**src/rtl/adder_arb_pkg.sv**
```systemverilog
// adder_arb_pkg: FSM state encoding and default widths shared by the adder share arbiter.
package adder_arb_pkg;
   typedef enum logic [1:0] {IDLE, CALC, RESP} state_t;
   localparam int DEF_WIDTH = 6;
   localparam int DEF_RES_W = 8;
endpackage

```
**src/rtl/adder_share_arbiter_rr_picker.sv**
```systemverilog
// rr_picker: combinational round-robin search from i_ptr upward, wrapping modulo NREQ.
module rr_picker #(
   parameter int NREQ = 4,
   parameter int IDW  = $clog2(NREQ)
) (
   input  logic [NREQ-1:0] i_req,
   input  logic [IDW-1:0]  i_ptr,
   output logic [NREQ-1:0] o_gnt,
   output logic [IDW-1:0]  o_idx,
   output logic            o_any
);
   int             w_j;
   logic [IDW-1:0] w_pos;
   // Walk offsets from farthest to nearest so the closest requester wins.
   always_comb begin
      w_j   = 0;
      w_pos = '0;
      o_idx = '0;
      o_any = |i_req;
      for (int k = NREQ - 1; k >= 0; k--) begin
         w_j   = int'(i_ptr) + k;
         w_j   = (w_j >= NREQ) ? w_j - NREQ : w_j;
         w_pos = IDW'(w_j);
         o_idx = i_req[w_pos] ? w_pos : o_idx;
      end
      o_gnt = o_any ? (NREQ'(1) << o_idx) : '0;
   end
endmodule

```
**src/rtl/adder_share_arbiter.sv**
```systemverilog
// adder_share_arbiter: round-robin time-sharing of one adder between NREQ requesters,
// registering the granted operands and returning the tagged result on a response channel.
module adder_share_arbiter
   import adder_arb_pkg::*;
#(
   parameter int NREQ  = 4,
   parameter int WIDTH = DEF_WIDTH,
   parameter int RES_W = WIDTH + 2,
   parameter int IDW   = $clog2(NREQ)
) (
   input  logic                  clk,
   input  logic                  rst_n,
   input  logic [NREQ-1:0]       req_valid,
   output logic [NREQ-1:0]       req_ready,
   input  logic [NREQ*WIDTH-1:0] req_a,
   input  logic [NREQ*WIDTH-1:0] req_b,
   input  logic [NREQ-1:0]       req_cin,
   output logic [WIDTH-1:0]      add_a,
   output logic [WIDTH-1:0]      add_b,
   output logic                  add_cin,
   input  logic [RES_W-1:0]      add_res,
   output logic                  rsp_valid,
   input  logic                  rsp_ready,
   output logic [IDW-1:0]        rsp_id,
   output logic [RES_W-1:0]      rsp_data,
   output logic                  busy
);
   state_t           r_state, w_next;
   logic [IDW-1:0]   r_ptr, w_idx;
   logic [NREQ-1:0]  w_gnt;
   logic             w_any;
   logic [WIDTH-1:0] w_a [NREQ];
   logic [WIDTH-1:0] w_b [NREQ];

   for (genvar g = 0; g < NREQ; g++) begin : g_unpack
      assign w_a[g] = req_a[g*WIDTH +: WIDTH];
      assign w_b[g] = req_b[g*WIDTH +: WIDTH];
   end

   rr_picker #(.NREQ(NREQ), .IDW(IDW)) u_pick (
      .i_req (req_valid),
      .i_ptr (r_ptr),
      .o_gnt (w_gnt),
      .o_idx (w_idx),
      .o_any (w_any)
   );

   assign req_ready = (r_state == IDLE) ? w_gnt : '0;
   assign busy      = r_state != IDLE;

   always_ff @(posedge clk or negedge rst_n)
      if (!rst_n) r_state <= IDLE;
      else        r_state <= w_next;

   always_comb begin
      w_next = r_state;
      case (r_state)
         IDLE:    w_next = w_any ? CALC : IDLE;
         CALC:    w_next = RESP;
         RESP:    w_next = rsp_ready ? IDLE : RESP;
         default: w_next = IDLE;
      endcase
   end

   // Operands stay on the adder after completion; only a new grant replaces them.
   always_ff @(posedge clk or negedge rst_n) begin
      if (!rst_n) begin
         r_ptr     <= '0;
         add_a     <= '0;
         add_b     <= '0;
         add_cin   <= 1'b0;
         rsp_valid <= 1'b0;
         rsp_id    <= '0;
         rsp_data  <= '0;
      end else begin
         if (r_state == IDLE && w_any) begin
            add_a   <= w_a[w_idx];
            add_b   <= w_b[w_idx];
            add_cin <= req_cin[w_idx];
            rsp_id  <= w_idx;
            r_ptr   <= (w_idx == IDW'(NREQ - 1)) ? '0 : w_idx + 1'b1;
         end
         if (r_state == CALC) begin
            rsp_data  <= add_res;
            rsp_valid <= 1'b1;
         end
         if (r_state == RESP && rsp_ready) rsp_valid <= 1'b0;
      end
   end
endmodule
```
**config.mk**
```make
export PLATFORM = asap7
export DESIGN_NAME = adder_share_arbiter
export DESIGN_NICKNAME = d
export VERILOG_FILES = /design/src/rtl/adder_arb_pkg.sv /design/src/rtl/adder_share_arbiter_rr_picker.sv /design/src/rtl/adder_share_arbiter.sv
export SDC_FILE = /design/constraint.sdc
export NUM_CORES = 1
export LEC_CHECK = 0
export ABC_CLOCK_PERIOD_IN_PS = 270
export BUFFER_PORTS_ARGS = -buffer_cell BUFx2_ASAP7_75t_R
export CAP_MARGIN = 0
export CORE_AREA = 0.8 0.8 8.7 8.9
export CORNER = BC
export DETAILED_ROUTE_END_ITERATION = 8
export DIE_AREA = 0 0 9.5 9.7
export PLACE_DENSITY_LB_ADDON = 0.1
export SLEW_MARGIN = 20
export SYNTH_ARGS = -nofsm -noshare
export SYNTH_HDL_FRONTEND = slang
export SYNTH_SLANG_ARGS = --single-unit
```
**constraint.sdc**
```tcl
# times in ps, capacitances in fF
create_clock -name clk -period 270 [get_ports clk]
set_clock_uncertainty 5 [all_clocks]
set_input_delay 0 -clock clk [delete_from_list [all_inputs] [get_ports clk]]
set_output_delay 0 -clock clk [all_outputs]
set_load 1 [all_outputs]
```
==> results of run 1 <==
## cells in the final DEF, fill, tap and decap left out
cell type,instances
BUFx2,222
INVx1,31
AO21x1,28
DFFASRHQNx1,28
TIEHIx1,28
NAND2x1,27
NOR2x1,14
AOI22x1,14
AOI221x1,12
AND2x2,6
BUFx3,6
AND3x1,5
OA211x2,4
AOI21x1,3
OA21x2,2
AO221x1,2
OR3x1,1
OAI21x1,1
INVx2,1
AO22x1,1
AO32x1,1
OR2x2,1
OA22x2,1
AND2x4,1
AOI211x1,1
INVx3,1
## cells by family (layout without fill, tap and decap cells)
logic type	Yosys count	in the layout	share of synthesized area
buffers and inverters	47	261	0.101
and+or+nand+nor	55	55	0.179
DFF	28	28	0.390
other	1	28	0.00161
AOI/OAI and AO/OA	70	70	0.329
## layout make-up
type	count	share of cell area
Tap cell	58	0.0371
Sequential cell	28	0.233
Timing Repair Buffer	225	0.362
Tie cell	28	0.0269
Inverter	32	0.0311
Multi-Input combinational cell	125	0.303
Clock inverter	1	0.00160
Clock buffer	3	0.00480
## tightest hold or removal path, stage by stage
cell and delay (ps):
BUFx2 10, BUFx2 12, BUFx2 12, AO21x1 14, BUFx2 12
## power by group through the flow
stage               clock network [mW]  registers [mW]  logic [mW]
floorplan                            0           0.345       0.480
global placement                     0           0.353       0.611
detailed placement                   0           0.354       0.613
CTS                             0.0700           0.348       0.805
global route                    0.0738           0.352       0.898
finish                          0.0699           0.347       0.855
## repair_timing
| action | in CTS | in global routing |
|---|---|---|
| setup buffers | 0 | 2 |
| hold buffers | 101 | 23 |
| endpoints found under the hold margin | 52 | 8 |
| setup endpoints to repair | 0 | 2 |
| gates resized for setup | 0 | 0 |
## sequential cells by signal, indices dropped and copies added (netlist names)
name,count
rsp_id,2
r_ptr,2
add_cin,1
rsp_valid,1
rsp_data,8
r_state,2
add_a,6
add_b,6
## stage by stage
step	cells	power, mW	hold slack, ps	area [um2]	utilization
floorplan	228	0.825	-21.9	28.4	-
global placement	370	0.964	9.88	36.0	0.584
detailed placement	370	0.967	9.97	36.0	0.584
CTS	475	1.22	-8.18	43.7	0.708
global route	500	1.32	0.556	45.5	0.738
finish	500	1.27	0.548	45.5	0.738
## worst max-delay path by stage
stage,start,end,slack (ps),depth (start not counted)
floorplan,r_ptr[1]$_DFFE_PN0P_,add_a[2]$_DFFE_PN0P_,53,8
global placement,r_ptr[1]$_DFFE_PN0P_,add_b[0]$_DFFE_PN0P_,46,7
detailed placement,r_ptr[1]$_DFFE_PN0P_,add_b[5]$_DFFE_PN0P_,44,7
CTS,r_ptr[1]$_DFFE_PN0P_,add_b[1]$_DFFE_PN0P_,5,10
global route,r_ptr[1]$_DFFE_PN0P_,add_b[1]$_DFFE_PN0P_,-0.4,10
finish,r_ptr[1]$_DFFE_PN0P_,add_b[1]$_DFFE_PN0P_,6,10
## metal layers
metal / part of all wire / up-vias / track usage
M1: - / 1135 / -
M7: 0 / - / 0
M3: 0.51 / 203 / 0.197
M4: 0.10 / 60 / 0.0221
M6: 0 / 0 / 0
M5: 0.059 / 0 / 0.0452
M2: 0.33 / 1486 / 0.210
==> results.toml, run 1 <==
[worst_hold_path]
hold_path_end = "rsp_data[0]$_DFFE_PN0P_"
hold_class = "in -> reg"
min-delay-start = "add_res[0]"
hold_path_depth = 5

[synthesis]
synth_cell_type_count = 26
yosys-top-cells-count = "31 x INVx1, 28 x AO21x1, 28 x DFFASRHQNx1"
yosys.area.top_type_share = 0.390
ys_warn_count = 1
yosys.area.top_type = "DFFASRHQNx1"
synthArstFlopShare = 1.00
synth.most_common_cell = "INVx1"
syn_area_um2 = 27.2
syn_inst = 201
avgSynthCellArea_um2 = 0.135
synthFlopType = "DFFASRHQNx1"
synth.area.top_cells = "DFFASRHQNx1 39%, AO21x1 9.0%, AOI221x1 9.0%, NAND2x1 8.7%, AOI22x1 7.5%"
synth_seq_cells = 28
ys_seq_area_frac = 0.390

[power_and_ir_drop]
p_leak_nw = 21.9
p_clk_frac = 0.055
sw_frac_of_total = 0.404
power_frac_seq = 0.273
power.switching_mw = 0.514
p_int_mw = 0.758
irDropWorstVdd_v = 0.00512
p_comb_frac = 0.672
p_per_area_nw_per_um2 = 27900

[sta]
slew_violations = 0
fin_tns_setup_ps = 0
finalSetupViolations = 0
hold_viol_final = 0
max_freq_mhz = 3790
setup_slack_ps = 5.88
slew-limit-headroom = 0.669
period_needed_ps = 264
max_slew.worst_pin.slew_ps = 106
finalCritPeriodShare = 0.978

[global_routing]
grt_overflow = 0
grt_pass1_wl_mm = 1.18
grt_pass1_vias = 2733
grt_max_degree = 30
grt_usage = 0.0973

[floorplanning]
rows = 29
die-height_um = 9.70
start_util = 0.441
design.core.area_um2 = 61.7
dieArea_um2 = 92.2
fp.dieW_um = 9.50
io_pins = 96

[drt]
wl_m3_um = 378
wirelength_um = 747
dr_wl_m4_um = 76
viasPerCell = 5.77
route.antenna.remaining_nets = 0
firstDrtPassIters = 4
drc = 0
dr.first_iter.drc_count = 53
vias = 2884
wl_per_cell_um = 1.49
m2_length_um = 247

[worst_setup_path]
cp_max_fo = 9
worstSetupPathType = "reg -> reg"
cp.arrival_ps = 291
cp_slowest_stage_delay_ps = 63
worstReg2RegEnd = "add_b[1]$_DFFE_PN0P_"
crit_buf_inv = 5
crit_top_cell = "BUFx2"
rrSetupSlack_ps = 6
critical_path.top_delay_family = "buffers and inverters"
ff2ff_path_depth = 10
critical_path.cell_chain = "BUFx3, NOR2x1, AO221x1, BUFx3, NAND2x1, AO21x1, BUFx2, AOI22x1, BUFx2, BUFx2"
crit_path_end_kind = "flop"
critPathSlowestCell = "DFFASRHQNx1"
r2r-start = "r_ptr[1]$_DFFE_PN0P_"
cp-start-kind = "flop"
cp_data_required_time_ps = 297

[clocking]
clk_latency_ps = 40
cts-root-buf = "BUFx2"
cts_htree_levels = 1
clk_path_buf_depth = 2
cts-buffers-inserted = 3
path_clk_slew_ps = 39
cts_sinks = 28
cts_tree = "done"

[final_layout]
syn_to_final_growth_pct = 67.4
drive_gt1_frac = 0.554
fillCellCount = 316
num_antenna_cells = 0
seq_area_um2 = 10.6
nets = 510
multiInputGateArea_um2 = 13.8

[placed_design]
place.port_buffers = 95
dpl.hpwl_um = 462
gp_congestion = 0.539
pre_cts_slack_ps = 43.6

[outcome]
status = "complete, no violations"

[flow_run]
maxCapViolCount = 0
Note: power is estimated with default switching activity, not from simulation.
==> run 2: changes to the inputs <==
--- a/config.mk
+++ b/config.mk
@@ -5,14 +5,14 @@
 export SDC_FILE = /design/constraint.sdc
 export NUM_CORES = 1
 export LEC_CHECK = 0
-export ABC_CLOCK_PERIOD_IN_PS = 270
 export BUFFER_PORTS_ARGS = -buffer_cell BUFx2_ASAP7_75t_R
 export CAP_MARGIN = 0
-export CORE_AREA = 0.8 0.8 8.7 8.9
+export CORE_AREA = 0.8 0.8 10.2 7.7
 export CORNER = BC
 export DETAILED_ROUTE_END_ITERATION = 8
-export DIE_AREA = 0 0 9.5 9.7
+export DIE_AREA = 0 0 11 8.5
 export PLACE_DENSITY_LB_ADDON = 0.1
+export RECOVER_POWER = 50
 export SLEW_MARGIN = 20
 export SYNTH_ARGS = -nofsm -noshare
 export SYNTH_HDL_FRONTEND = slang
==> run 2 against run 1 <==
Compared with the run above: total power grew 0.91%; utilization decreased by 2.4 points; routed wire length is 0.54% lower; critical path depth shrank 1; count of clock-buffer cells in the layout stayed put; cell count fell by 2.6%; non-clock buffer count is 5 lower; clock power down 4.0%; hold slack gained 0.11 ps; cell area is 1.2% lower; first-iteration DRC count down 7.5%; global-route usage decreased by 0.058 points; critical path type unchanged; highest routed layer unchanged.
==> results.toml, run 2 (synthesis results as in run 1) <==
[outcome]
status = "complete, no violations"

[clocking]
clk_latency_ps = 39
cts_sinks = 28
path_clk_slew_ps = 35
cts-root-buf = "BUFx2"
cts_tree = "done"
cts_htree_levels = 1
clk_path_buf_depth = 2
cts-buffers-inserted = 3
cts_resized = 0

[final_layout]
drive_gt1_frac = 0.549
mostFrequentLayoutCells = "218 x BUFx2, 31 x INVx1, 28 x AO21x1, 28 x DFFASRHQNx1, 28 x TIEHIx1"
final_common_cell = "BUFx2"
post-route-cell-area_um2 = 45.0
num_antenna_cells = 0
regMostFlops = "rsp_data"
syn_to_final_growth_pct = 65.3
largest_register_ffs = 8
nets = 505
largestRegisters = "rsp_data: 8 flops, add_a: 6 flops, add_b: 6 flops"

[power_and_ir_drop]
total_power_mw = 1.28
p_per_area_nw_per_um2 = 28500
irDropWorstVdd_v = 0.00801
p_leak_nw = 21.7

[worst_hold_path]
hold_path_depth = 5
hold_path_end = "rsp_data[1]$_DFFE_PN0P_"
min-delay-start = "add_res[1]"
hold_class = "in -> reg"

[worst_setup_path]
ff2ff_path_depth = 9
worstReg2RegEnd = "add_a[1]$_DFFE_PN0P_"
cp-start-kind = "flop"
r2r-start = "r_ptr[0]$_DFFE_PN0P_"
cp_data_required_time_ps = 293
critPathLaunch = "r_ptr[0]$_DFFE_PN0P_"
cp.arrival_ps = 281
crit_path_end_kind = "flop"
cp_max_fo = 13
worstSetupPathType = "reg -> reg"
rrSetupSlack_ps = 12

[global_routing]
grt_overflow = 0
grt_max_degree = 29
grt_usage = 0.0967
grt_pass1_vias = 2806
grt_pass1_wl_mm = 1.17

[drt]
wl_per_cell_um = 1.53
viasPerCell = 5.78
vias = 2815
firstDrtPassIters = 4
dr.first_iter.drc_count = 49
wirelength_um = 743
drc = 0
route.antenna.remaining_nets = 0

[floorplanning]
start_util = 0.431
rows = 25
design.core.area_um2 = 63.1
die-height_um = 8.50
io_pins = 96
fp.dieW_um = 11
dieArea_um2 = 93.5

[sta]
slew-limit-headroom = 0.675
max_freq_mhz = 3880
finalCritPeriodShare = 0.954
hold_viol_final = 0
max_slew.worst_pin.slew_ps = 104
fin_tns_setup_ps = 0
finalSetupViolations = 0
slew_violations = 0
rsz0062_at_grt = "false"
period_needed_ps = 258

[placed_design]
gp_congestion = 0.546
place_area_um2 = 35.8
place.port_buffers = 95
dpl.hpwl_um = 464

[flow_run]
maxCapViolCount = 0
## run 2: cell types whose count changed in the layout (fill, tap and decap cells not counted)
cell / change
BUFx3: -2
BUFx6f: +1
BUFx2: -4
## run 2: power breakdown
part | leakage, nW | switching, mW | total, mW | internal [mW]
clock | 0.179 | 0.0495 | 0.0671 | 0.0177
combinational | 18.2 | 0.401 | 0.868 | 0.466
sequential | 3.32 | 0.0673 | 0.349 | 0.282
total | 21.7 | 0.518 | 1.28 | 0.766
## run 2: per-stage QoR
step | instances | hold slack, ps | utilization | setup WS, ps
after CTS | 468 | -8.22 | 0.690 | 9.28
after global placement | 362 | 9.77 | 0.568 | 51.0
final | 487 | 0.661 | 0.713 | 12.3
after floorplan | 228 | -21.9 | - | 52.7
after global routing | 487 | 0.201 | 0.713 | 6.06
after detailed placement | 362 | 9.88 | 0.568 | 50.2
## run 2: routing by layer
| layer | routed length (um) | part of all wire | global-route usage |
|---|---|---|---|
| M2 | 256 | 0.34 | 0.192 |
| M3 | 381 | 0.51 | 0.213 |
| M4 | 75 | 0.10 | 0.0398 |
| M5 | 28 | 0.038 | 0.0222 |
| M6 | 0 | 0 | 0 |
| M7 | 0 | 0 | 0 |
## run 2: critical path, cell delays in order (launching register included)
cell	delay [ps]
DFFASRHQNx1	64
INVx1	21
OA21x2	20
OA22x2	27
AND2x4	26
AOI221x1	17
BUFx2	20
AOI22x1	10
BUFx2	17
BUFx2	12
## run 2: layout make-up
cell class | instances | area, um2
tie | 28 | 1.22
clock inverter | 1 | 0.0729
multi-input combinational | 125 | 13.8
inverter | 32 | 1.41
sequential | 28 | 10.6
tap | 50 | 1.46
clock buffer | 3 | 0.219
timing repair buffer | 220 | 16.2
fill | 357 | 18.1
## run 2: worst max path at each step
stage	to	cells past startpoint	slack (ps)
floorplan	add_a[2]$_DFFE_PN0P_	8	53
detailed placement	add_a[3]$_DFFE_PN0P_	7	50
finish	add_a[1]$_DFFE_PN0P_	9	12
global placement	add_b[3]$_DFFE_PN0P_	7	51
CTS	add_cin$_DFFE_PN0P_	10	9
global route	add_a[2]$_DFFE_PN0P_	11	6
## run 2: what timing repair did
item	4_1_cts	5_1_grt
endpoints found under the setup margin	0	4
setup buffers	0	1
hold buffers	102	18
hold endpoints to repair	52	8
==> run 3: changes to the inputs <==
==> constraint.sdc (replaced) <==
# times in ps, capacitances in fF
create_clock -name clk -period 330 [get_ports clk]
set_clock_uncertainty 5 [all_clocks]
set_input_delay 0 -clock clk [delete_from_list [all_inputs] [get_ports clk]]
set_output_delay 0 -clock clk [all_outputs]
set_load 1 [all_outputs]
==> run 3 against run 2 <==
Compared with the run above: non-clock buffer count is 7 higher; total power is 19% lower; die area stayed put; highest routed layer unchanged.
==> results.toml, run 3 (synthesis results as in run 1) <==
[outcome]
status = "complete, no violations"

[worst_setup_path]
critical_path.cell_chain = "AND2x2, AO21x1, AOI221x1, BUFx3, NAND2x1, AO21x1, BUFx2, AOI22x1, BUFx2, BUFx2"
cp_data_required_time_ps = 353
rrSetupSlack_ps = 47
cp-start-kind = "flop"
worstSetupPathType = "reg -> reg"
cp_slowest_stage_delay_ps = 70
critPathSlowestCell = "DFFASRHQNx1"
cp.arrival_ps = 306
cp_max_fo = 11
crit_top_cell = "BUFx2"
crit_path_end_kind = "flop"

[sta]
setup_slack_ps = 46.6
max_slew.worst_pin.slew_ps = 116
finalCritPeriodShare = 0.859
slew_violations = 0
slew-limit-headroom = 0.636
rsz0062_at_grt = "false"
period_needed_ps = 283
max_freq_mhz = 3530
fin_tns_setup_ps = 0
hold_viol_final = 0
finalSetupViolations = 0

[floorplanning]
design.core.area_um2 = 63.1
rows = 25
io_pins = 96
dieArea_um2 = 93.5
fp.dieW_um = 11
die-height_um = 8.50
start_util = 0.431

[global_routing]
grt_overflow = 0
grt_usage = 0.0926
grt_pass1_vias = 2780
grt_max_degree = 30
grt_pass1_wl_mm = 1.12

[drt]
wirelength_um = 730
dr.first_iter.drc_count = 73
wl_m3_um = 359
wl_per_cell_um = 1.48
dr_wl_m4_um = 78
drc = 0
viasPerCell = 5.76
m2_length_um = 260
firstDrtPassIters = 3
route.antenna.remaining_nets = 0
vias = 2844

[final_layout]
mostFrequentLayoutCells = "228 x BUFx2, 31 x INVx1, 28 x AO21x1, 28 x DFFASRHQNx1, 28 x TIEHIx1"
fillCellCount = 363
final_common_cell = "BUFx2"
largestRegisters = "rsp_data: 8 flops, add_a: 6 flops, add_b: 6 flops"
largest_register_ffs = 8
regMostFlops = "rsp_data"
nets = 512
num_antenna_cells = 0
drive_gt1_frac = 0.556
instances_no_fill = 494
syn_to_final_growth_pct = 66.8

[clocking]
cts_tree = "done"
cts-root-buf = "BUFx2"
clk_latency_ps = 38
path_clk_slew_ps = 37
cts_resized = 0
clk_path_buf_depth = 2
cts-buffers-inserted = 3
cts_sinks = 28
cts_htree_levels = 1

[placed_design]
dp.cells = 360
gp_congestion = 0.528
pre_cts_slack_ps = 95.1
place.port_buffers = 95
dpl.hpwl_um = 459

[power_and_ir_drop]
total_power_mw = 1.05
p_per_area_nw_per_um2 = 23000
p_leak_nw = 21.9
irDropWorstVdd_v = 0.00601

[worst_hold_path]
hold_class = "in -> reg"

[flow_run]
maxCapViolCount = 0
## run 3: cell types whose count changed in the layout (fill, tap and decap cells not counted), sizes merged
cell / delta
BUF: +7
## run 3: metal layers
metal,global-route usage,share of wire,vias to the layer above
M4,0.0437,0.11,53
M2,0.185,0.36,1467
M1,-,-,1139
M6,0,0,0
M5,0.0217,0.044,0
M3,0.198,0.49,185
M7,0,0,-
## run 3: timing repair
action | in CTS | in global routing
hold buffers | 102 | 28
setup buffers | 0 | 0
hold endpoints to repair | 52 | 15
## run 3: final cells by class
| type | count | area [um2] | share of cell area |
|---|---|---|---|
| Clock buffer | 3 | 0.219 | 0.00482 |
| Clock inverter | 1 | 0.0729 | 0.00161 |
| Inverter | 32 | 1.41 | 0.0312 |
| Multi-Input combinational cell | 125 | 13.8 | 0.304 |
| Sequential cell | 28 | 10.6 | 0.234 |
| Tap cell | 50 | 1.46 | 0.0321 |
| Tie cell | 28 | 1.22 | 0.0270 |
| Timing Repair Buffer | 227 | 16.6 | 0.365 |
## run 3: power breakdown
part	switching (mW)	internal [mW]
Combinational	0.320	0.380
Clock	0.0412	0.0145
Sequential	0.0602	0.231
## run 3: worst paths after layout
check / from / end / cells past startpoint
worst max-delay path: r_ptr[1]$_DFFE_PN0P_ / add_a[2]$_DFFE_PN0P_ / 10
worst min-delay path: add_res[5] / rsp_data[5]$_DFFE_PN0P_ / 5
worst max register to register: r_ptr[1]$_DFFE_PN0P_ / add_a[2]$_DFFE_PN0P_ / 10
worst min register to register: rsp_valid$_DFFE_PN0P_ / rsp_valid$_DFFE_PN0P_ / 1
max in group asynchronous: rst_n / add_b[4]$_DFFE_PN0P_ / 5
min in group asynchronous: rst_n / add_b[0]$_DFFE_PN0P_ / 5
## run 3: worst max-delay path: cells and delay by family (launching register included)
family                 cells  cell delay (ps)
buffers and inverters      4               78
AO/OA/AOI/OAI              4               81
AND/OR/NAND/NOR            2               36
flip-flops                 1               70
## run 3: through the flow
step	hold WS (ps)	utilization	area, um2
3_3_place_gp	9.78	0.565	35.6
5_1_grt	0.0245	0.720	45.4
6_report	0.503	0.720	45.4
3_5_place_dp	10.0	0.565	35.6
4_1_cts	-7.16	0.687	43.3
2_1_floorplan	-21.9	-	28.4
